<file path="src/rtl/dac_start_pkg.sv">
// Shared definitions for the DAC start sequencer: state encoding,
// startDAC register field positions and status word field positions.
package dac_start_pkg;

    // Sequencer states; codes are visible in the status word and must not move.
    typedef enum logic [2:0] {
        ST_IDLE      = 3'd0,
        ST_RESET     = 3'd1,
        ST_WAIT_SYNC = 3'd2,
        ST_DELAY     = 3'd3,
        ST_RUN       = 3'd4
    } dac_state_e;

    // startDAC register fields
    localparam int REG_START_BIT     = 0;
    localparam int REG_STOP_BIT      = 1;
    localparam int REG_SYNC_MODE_BIT = 2;
    localparam int REG_DELAY_LSB     = 16;
    localparam int REG_DELAY_W       = 16;

    // Number of low register bits that go through the edge detector (start, stop)
    localparam int NUM_CMD_BITS      = 2;

    // Status word fields
    localparam int STAT_STATE_LSB    = 0;
    localparam int STAT_STATE_W      = 3;
    localparam int STAT_TIMEOUT_BIT  = 3;
    localparam int STAT_READY_BIT    = 4;
    localparam int STAT_COUNT_LSB    = 16;
    localparam int STAT_COUNT_W      = 16;

    // Saturating 16-bit increment used by the start counter
    function automatic logic [15:0] sat_inc16(input logic [15:0] v);
        return (v == 16'hFFFF) ? v : v + 16'd1;
    endfunction

    // Assemble the readback status word from its fields
    function automatic logic [31:0] pack_status(
        input dac_state_e  st,
        input logic        to_flag,
        input logic        ready,
        input logic [15:0] cnt
    );
        logic [31:0] s;
        s = '0;
        s[STAT_STATE_LSB +: STAT_STATE_W] = st;
        s[STAT_TIMEOUT_BIT]               = to_flag;
        s[STAT_READY_BIT]                 = ready;
        s[STAT_COUNT_LSB +: STAT_COUNT_W] = cnt;
        return s;
    endfunction

endpackage

</file>
<file path="src/rtl/dac_start_seq.sv">
// DAC start sequencer: edge-detects start/stop from the startDAC register and
// walks IDLE -> RESET -> (WAIT_SYNC) -> (DELAY) -> RUN, driving the DAC reset,
// DAC enable and a LUT re-alignment pulse. All outputs are registered decodes
// of the next state so they switch on the same edge as the state register.
// Optional feature macro: DAC_START_TIMEOUT_EN -- when defined, WAIT_SYNC gives
// up after TIMEOUT_CYCLES cycles without a sync pulse and flags it in status[3].
module dac_start_seq
    import dac_start_pkg::*;
#(
    parameter int RST_CYCLES     = 16,
    parameter int TIMEOUT_CYCLES = 2**24
) (
    input  logic        user_clk,
    input  logic        user_rst_n,
    input  logic [31:0] reg_data,
    input  logic        sync_in,
    input  logic        dac_ready,
    output logic        dac_rst,
    output logic        dac_en,
    output logic        lut_sync,
    output logic [31:0] status
);

    // RST_CYCLES is limited to 1..255, so an 8-bit down-counter is enough
    localparam logic [7:0] RST_CNT_INIT = 8'(RST_CYCLES - 1);

    // Register input pipeline and derived command pulses
    logic [31:0]             data_q;
    logic [NUM_CMD_BITS-1:0] data_qq;
    logic [NUM_CMD_BITS-1:0] cmd_pulse;
    logic                    start_pulse;
    logic                    stop_pulse;
    logic                    sync_mode;
    logic [REG_DELAY_W-1:0]  delay_val;
    logic                    sync_q;

    // Sequencer state
    dac_state_e  state_reg, state_next;
    logic [7:0]  rst_cnt_reg, rst_cnt_next;
    logic [15:0] dly_cnt_reg, dly_cnt_next;
    logic [15:0] start_cnt_reg, start_cnt_next;
    logic        run_entry;
    logic        timeout_flag_next;

    // Register bits that carry no function here are folded away explicitly
    logic        unused_bits;
    assign unused_bits = ^{data_q[REG_DELAY_LSB-1:REG_SYNC_MODE_BIT+1], (TIMEOUT_CYCLES > 0)};

    // Two-stage capture of the register value and the sync pulse
    always_ff @(posedge user_clk or negedge user_rst_n) begin
        if (!user_rst_n) begin
            data_q  <= '0;
            data_qq <= '0;
            sync_q  <= 1'b0;
        end else begin
            data_q  <= reg_data;
            data_qq <= data_q[NUM_CMD_BITS-1:0];
            sync_q  <= sync_in;
        end
    end

    // Rising-edge detect on the start and stop bits
    genvar gi;
    generate
        for (gi = 0; gi < NUM_CMD_BITS; gi++) begin : g_cmd_edge
            assign cmd_pulse[gi] = data_q[gi] & ~data_qq[gi];
        end
    endgenerate

    assign start_pulse = cmd_pulse[REG_START_BIT];
    assign stop_pulse  = cmd_pulse[REG_STOP_BIT];
    assign sync_mode   = data_q[REG_SYNC_MODE_BIT];
    assign delay_val   = data_q[REG_DELAY_LSB +: REG_DELAY_W];

`ifdef DAC_START_TIMEOUT_EN
    // Counter width just large enough to hold TIMEOUT_CYCLES-1
    localparam int TO_W = (TIMEOUT_CYCLES > 1) ? $clog2(TIMEOUT_CYCLES) : 1;
    localparam logic [TO_W-1:0] TO_LAST = TO_W'(TIMEOUT_CYCLES - 1);

    logic [TO_W-1:0] to_cnt_reg, to_cnt_next;
    logic            timeout_reg;
`endif

    // Next-state and counter logic; stop has priority over every state
    always_comb begin
        state_next        = state_reg;
        rst_cnt_next      = rst_cnt_reg;
        dly_cnt_next      = dly_cnt_reg;
`ifdef DAC_START_TIMEOUT_EN
        to_cnt_next       = to_cnt_reg;
        timeout_flag_next = timeout_reg;
`else
        timeout_flag_next = 1'b0;
`endif
        if (stop_pulse) begin
            state_next = ST_IDLE;
        end else begin
            case (state_reg)
                ST_IDLE: begin
                    if (start_pulse) begin
                        state_next        = ST_RESET;
                        rst_cnt_next      = RST_CNT_INIT;
                        timeout_flag_next = 1'b0;
                    end
                end
                ST_RESET: begin
                    if (rst_cnt_reg != 8'd0) begin
                        rst_cnt_next = rst_cnt_reg - 8'd1;
                    end else if (dac_ready) begin
                        // Reset time served and DAC locked: pick the release path
                        if (sync_mode) begin
                            state_next = ST_WAIT_SYNC;
`ifdef DAC_START_TIMEOUT_EN
                            to_cnt_next = '0;
`endif
                        end else if (delay_val != '0) begin
                            state_next   = ST_DELAY;
                            dly_cnt_next = delay_val - 16'd1;
                        end else begin
                            state_next = ST_RUN;
                        end
                    end
                end
                ST_WAIT_SYNC: begin
                    if (sync_q) begin
                        if (delay_val != '0) begin
                            state_next   = ST_DELAY;
                            dly_cnt_next = delay_val - 16'd1;
                        end else begin
                            state_next = ST_RUN;
                        end
                    end
`ifdef DAC_START_TIMEOUT_EN
                    else if (to_cnt_reg == TO_LAST) begin
                        state_next        = ST_IDLE;
                        timeout_flag_next = 1'b1;
                    end else begin
                        to_cnt_next = to_cnt_reg + 1'b1;
                    end
`endif
                end
                ST_DELAY: begin
                    // Loaded with delay-1, so the state lasts exactly delay cycles
                    if (dly_cnt_reg == 16'd0) begin
                        state_next = ST_RUN;
                    end else begin
                        dly_cnt_next = dly_cnt_reg - 16'd1;
                    end
                end
                ST_RUN: begin
                    state_next = ST_RUN;
                end
                default: begin
                    state_next = ST_IDLE;
                end
            endcase
        end
    end

    // A RUN entry restarts the LUT and bumps the saturating start count
    assign run_entry      = (state_next == ST_RUN) && (state_reg != ST_RUN);
    assign start_cnt_next = run_entry ? sat_inc16(start_cnt_reg) : start_cnt_reg;

`ifdef DAC_START_TIMEOUT_EN
    // WAIT_SYNC timeout counter and sticky timeout flag
    always_ff @(posedge user_clk or negedge user_rst_n) begin
        if (!user_rst_n) begin
            to_cnt_reg  <= '0;
            timeout_reg <= 1'b0;
        end else begin
            to_cnt_reg  <= to_cnt_next;
            timeout_reg <= timeout_flag_next;
        end
    end
`endif

    // State, counters and Moore outputs decoded from the next state
    always_ff @(posedge user_clk or negedge user_rst_n) begin
        if (!user_rst_n) begin
            state_reg     <= ST_IDLE;
            rst_cnt_reg   <= '0;
            dly_cnt_reg   <= '0;
            start_cnt_reg <= '0;
            dac_rst       <= 1'b0;
            dac_en        <= 1'b0;
            lut_sync      <= 1'b0;
            status        <= '0;
        end else begin
            state_reg     <= state_next;
            rst_cnt_reg   <= rst_cnt_next;
            dly_cnt_reg   <= dly_cnt_next;
            start_cnt_reg <= start_cnt_next;
            dac_rst       <= (state_next == ST_RESET);
            dac_en        <= (state_next == ST_RUN);
            lut_sync      <= run_entry;
            status        <= pack_status(state_next, timeout_flag_next, dac_ready, start_cnt_next);
        end
    end

endmodule
</file>
<file path="config.mk">
export PLATFORM = ihp-sg13g2
export DESIGN_NAME = dac_start_seq
export DESIGN_NICKNAME = d
export VERILOG_FILES = /design/src/rtl/dac_start_pkg.sv /design/src/rtl/dac_start_seq.sv
export SDC_FILE = /design/constraint.sdc
export NUM_CORES = 1
export LEC_CHECK = 0
export ABC_CLOCK_PERIOD_IN_PS = 2280
export BUFFER_PORTS_ARGS = -buffer_cell sg13g2_buf_2
export CAP_MARGIN = 20
export CORE_MARGIN = 18
export CORE_UTILIZATION = 40
export DETAILED_ROUTE_END_ITERATION = 12
export GPL_TIMING_DRIVEN = 0
export REMOVE_ABC_BUFFERS = 1
export SETUP_SLACK_MARGIN = 0.4
export SYNTH_ARGS = -nofsm -noshare
export SYNTH_HDL_FRONTEND = slang
export SYNTH_SLANG_ARGS = --single-unit
</file>
<file path="constraint.sdc">
create_clock -name user_clk -period 2.28 [get_ports user_clk]
set_input_delay 0.114 -clock user_clk [delete_from_list [all_inputs] [get_ports user_clk]]
set_output_delay 0.114 -clock user_clk [all_outputs]
set_load 0.05 [all_outputs]
</file>
After elaboration in Yosys (flattened, before gate mapping)
Cells that the tools add are included.

Bits in registers: 101. Input port bits: 36.

Add/subtract/negate cells: 4. Eq/ne operators: 15. Reduce and logical (&&, ||, !) cells: 9. Bitwise operators: 5. Multiplexer cells: 21.

Operator list (number): two-way mux 16 bit (8); case mux 16 bit (3 select lines) (1); subtractor 16 x 1 -> 16 bit (second input constant) (2); two-way mux 3 bit (8); adder 16 x 1 -> 16 bit (second input constant) (1); equality test 16 bit (second input constant) (1); zero test 16 bit (1); two-way mux 8 bit (2); case mux 8 bit (2 select lines) (1); nonzero test 16 bit (1); case mux 3 bit (5 select lines) (1); inequality test 2 bit (second input constant) (7); nonzero test 8 bit (1); subtractor 8 x 1 -> 8 bit (second input constant) (1); AND reduction 7 bit (1); equality test 3 x 1 -> 1 bit (second input constant) (2); equality test 3 x 2 -> 1 bit (second input constant) (2); equality test 3 bit (second input constant) (2); AND reduction 4 bit (1); zero test 3 bit (1); inequality test 3 bit (second input constant) (1); inverter 1 bit (3); nonzero test 3 bit (1); AND 1 bit (2); other kinds (2) (2).

Logic depth before layout (Yosys ltp)
Depth after elaboration: 10. Depth in mapped cells: 9.

Least setup slack after synthesis
Ideal clock, no wire load.

Path kind: reg-to-reg. Start point: register start_cnt_reg[2]. End point: register start_cnt_reg[7]. Period minus slack after synthesis: 1.475 ns. Slack: 0.805 ns. Arrival time: 1.343 ns. Library setup time: 0.132 ns. Stages on the path, launching flop included: 7. Data required time: 2.148 ns. Path buffers: 0. Path through: dfrbpq_1 > and4_1 > and3_1 > nand4_1 > nor2_1 > nor4_1 > xor2_1.

Cells in the longest elaborated chain, start to end: 3.

Ends and longest elaborated chain: start: declaration (line dac_start_seq.sv:41) `logic [15:0] start_cnt_reg, start_cnt_next;`; start signal: assignment (line dac_start_seq.sv:192) `start_cnt_reg <= start_cnt_next;`; adder 16 x 1 -> 16 bit or equality test 16 bit (tied branches) (line dac_start_pkg.sv:34) `return (v == 16'hFFFF) ? v : v + 16'd1;`; two-way mux 16 bit * (line dac_start_pkg.sv:34); two-way mux 16 bit * (line dac_start_seq.sv:162) `assign start_cnt_next = run_entry ? sat_inc16(start_cnt_reg) : start_cnt_reg;`.

Every way passes the cells marked *; elsewhere a longest branch is shown, timed or not. A chain may end at the register's enable or synchronous reset.

Worst setup path after layout
Start point: register rst_cnt_reg[0]. End point: register dly_cnt_reg[0].

Cells in the longest elaborated chain, start to end: 3.

Ends and longest elaborated chain: start: declaration (line dac_start_seq.sv:39) `logic [7:0] rst_cnt_reg, rst_cnt_next;`; start signal: assignment (line dac_start_seq.sv:190) `rst_cnt_reg <= rst_cnt_next;`; nonzero test 8 bit (line dac_start_seq.sv:107) `if (rst_cnt_reg != 8'd0) begin`; inequality test 2 bit (no line); AND reduction 7 bit (no line); end signal: assignment (line dac_start_seq.sv:191) `dly_cnt_reg <= dly_cnt_next;`; end: declaration (line dac_start_seq.sv:40) `logic [15:0] dly_cnt_reg, dly_cnt_next;`.

Every way passes these cells.

==> flow_summary_export.csv <==
group,metric,value,unit
timing,final-hold-violation-count,0,
critical_path,required,2490,ps
layout,largest_reg_flops,19,
critical_path,startpoint_type,"register",
detailed_routing,vias,3183,
critical_path,cpMaxStageDelayCell,"dfrbpq_1",
detailed_routing,ant_nets,0,
critical_path,critPathMaxStageDelay,230,ps
grt,grt-ovfl-total,0,
critical_path,crit_family,"simple AND/OR/NAND/NOR gates",
critical_path,r2r_start,"rst_cnt_reg[0]$_DFFE_PN0P_",
detailed_routing,first_pass_iters,4,
die,coreArea,15700,sq um
detailed_routing,drtIter0Drc,169,
synthesis,avgSynthCellArea,16.7,sq um
place,hpwl,9140,um
place,placed_area,6900,sq um
critical_path,cp_num_buf_inv,3,
pwr,vdd_ir_drop_max,9.35,mV
critical_path,critical_path.startpoint,"rst_cnt_reg[0]$_DFFE_PN0P_",
die,fp.dieH,163,um
place,placed_cells,444,
timing,fin_crit,1780,ps
pwr,p_leak,541,nW
critical_path,crit_path_frequent_cell,"buf_2",
grt,antenna_found_initial,0,
timing,fmax,0.562,GHz
layout,layout_commonest_cell,"dfrbpq_1",
detailed_routing,routedWlPerCell,25.4,um
die,nWellTaps,0,
critical_path,setup.worst_path.end_class,"register",
layout,antenna_cells,0,
grt,grt.total_usage,6.81,%
synthesis,synth_seq_cells,68,
critical_path,crit_chain,"nor4_2, nand3_1, o21ai_1, nand4_1, buf_2, buf_2, buf_2, and2_1, or3_1",
layout,area_growth,22.1,%
timing,tightestPinTransition,301,ps
timing,grt_setup_unrepaired,"true",
layout,final_area,7850,sq um
layout,drive_above_1_share,15.4,%
synthesis,synth.distinct_cells,32,
outcome,status,"complete, but fails checks",
detailed_routing,wirelength,12900,um
pwr,power.total,3.52,mW
grt,grt_max_degree,17,
synthesis,ys_warn_count,1,
synthesis,netlist_area,6420,sq um
layout,mostFrequentLayoutCells,"dfrbpq_1 (68), buf_2 (52), o21ai_1 (44), buf_1 (39), a21oi_1 (27)",
job,drv_cap,0,
die,die_x,163,um
clock_network,clockRootBuffer,"buf_4",
critical_path,critPathKind,"reg -> reg",
critical_path,arrival,1990,ps
place,routabilityCongestion,0.490,
clock_network,clk_latency,330,ps
clock_network,cts_buffers,17,
timing,finalMaxSlewViolations,0,
critical_path,crit_fanout,8,
timing,post-route-period-util,78.1,%
clock_network,clk_pin_slew,30,ps
grt,grt_pass1_vias,3185,
die,start_util,40.8,%
worst_hold_path,hold_start,"data_q[0]$_DFF_PN0_",
worst_hold_path,holdCritPathClass,"reg -> reg",
die,die_area,26500,sq um
synthesis,ys_seq_area_share,51.9,%
clock_network,cts.sinks,68,
clock_network,htreeDepth,4,
timing,finalSetupViolCount,0,
timing,clock_skew,5.27,ps
grt,grt_first_pass_wirelength,20500,um
die,std_cell_rows,33,
timing,drv_fanout,1,
layout,final_cells,508,
place,portBuffers,45,
timing,relSlewSlack,88.0,%
synthesis,postSynthCellCount,385,
pwr,powerDensity,448,nW/um^2
clock_network,cts_tree,"built",
clock_network,cts_max_path_buffers,2,
detailed_routing,viasPerCell,6.27,
layout,fin_nets,534,
die,io_pins,71,
detailed_routing,drc,0,
outcome,violations,"max-fanout violations",
[report_power, final]
group	switching, mW	internal, mW	total, mW
Sequential	0.145	1.86	2.01
Combinational	0.372	0.242	0.614
Clock	0.352	0.544	0.896
[repair_timing]
item | 4_1_cts | 5_1_grt
setup buffers | 4 | 10
setup endpoints to repair | 11 | 17
gates resized for setup | 4 | 6
gates cloned | 0 | 0
pin swaps | 1 | 5
endpoints found under the hold margin | 21 | 0
hold buffers | 21 | 0
[cell type report]
class	instances	area [sq um]
Sequential cell	68	3330
Multi-Input combinational cell	271	2760
Timing Repair Buffer	114	1140
Clock buffer	17	392
Fill cell	897	7900
Tie cell	12	87.1
Inverter	14	76.2
Clock inverter	12	65.3
[synthesized netlist by cell type, drive strengths merged]
cell | n | area share, %
or3 | 5 | 0.99
or2 | 7 | 0.99
xor2 | 17 | 3.8
nand4 | 7 | 1.2
nor3 | 18 | 2.5
mux2 | 2 | 0.56
buf | 31 | 4.1
a22oi | 8 | 1.4
and3 | 2 | 0.40
a221oi | 8 | 1.8
xnor2 | 3 | 0.68
and4 | 2 | 0.45
or4 | 5 | 1.1
and2 | 9 | 1.3
tielo | 1 | 0.11
a21oi | 27 | 3.8
o21ai | 44 | 6.2
nand3b | 2 | 0.40
nand2b | 10 | 1.4
inv | 14 | 1.2
nand3 | 12 | 1.7
nor2b | 5 | 0.71
dfrbpq | 68 | 52
nor4 | 20 | 4.2
nand2 | 25 | 2.8
nor2 | 27 | 3.1
a21o | 6 | 1.2
[stage by stage]
stage	utilization (%)	hold WS, ps	setup TNS [ps]	setup WS (ps)
final	49.8	215	0	500
after global routing	49.8	211	0	384
after CTS	49.2	220	0	387
after detailed placement	43.8	205	0	246
after global placement	42.2	198	-15520	-1000
after floorplan	-	146	-2100	-255
[routing by layer]
metal | track usage (%) | vias up | wire length (um)
Metal4 | 0.0690 | 0 | 435
Metal5 | 0 | - | 0
Metal3 | 9.68 | 72 | 5120
Metal1 | - | 1639 | -
Metal2 | 18.6 | 1472 | 7330
[path summary, 6_finish.rpt]
check	end	depth (start not counted)	slack, ps
worst max-delay path	dly_cnt_reg[0]$_DFFE_PN0P_	9	500
worst min-delay path	data_qq[0]$_DFF_PN0_	0	220
worst max register to register	dly_cnt_reg[0]$_DFFE_PN0P_	9	500
worst min register to register	data_qq[0]$_DFF_PN0_	0	220
max in group asynchronous	data_q[24]$_DFF_PN0_	4	1690
min in group asynchronous	dly_cnt_reg[7]$_DFFE_PN0P_	3	230
[kinds of logic (layout without fill, tap and decap cells)]
logic type	Yosys count	after routing	share of synthesized area (%)
mux	2	2	0.565
flops	68	68	51.9
simple gates	156	156	23.3
buf+inv	45	157	5.25
compound gates	93	93	14.4
xor+xnor	20	20	4.52
other cells	1	12	0.113
(Power assumes the default switching activity.)
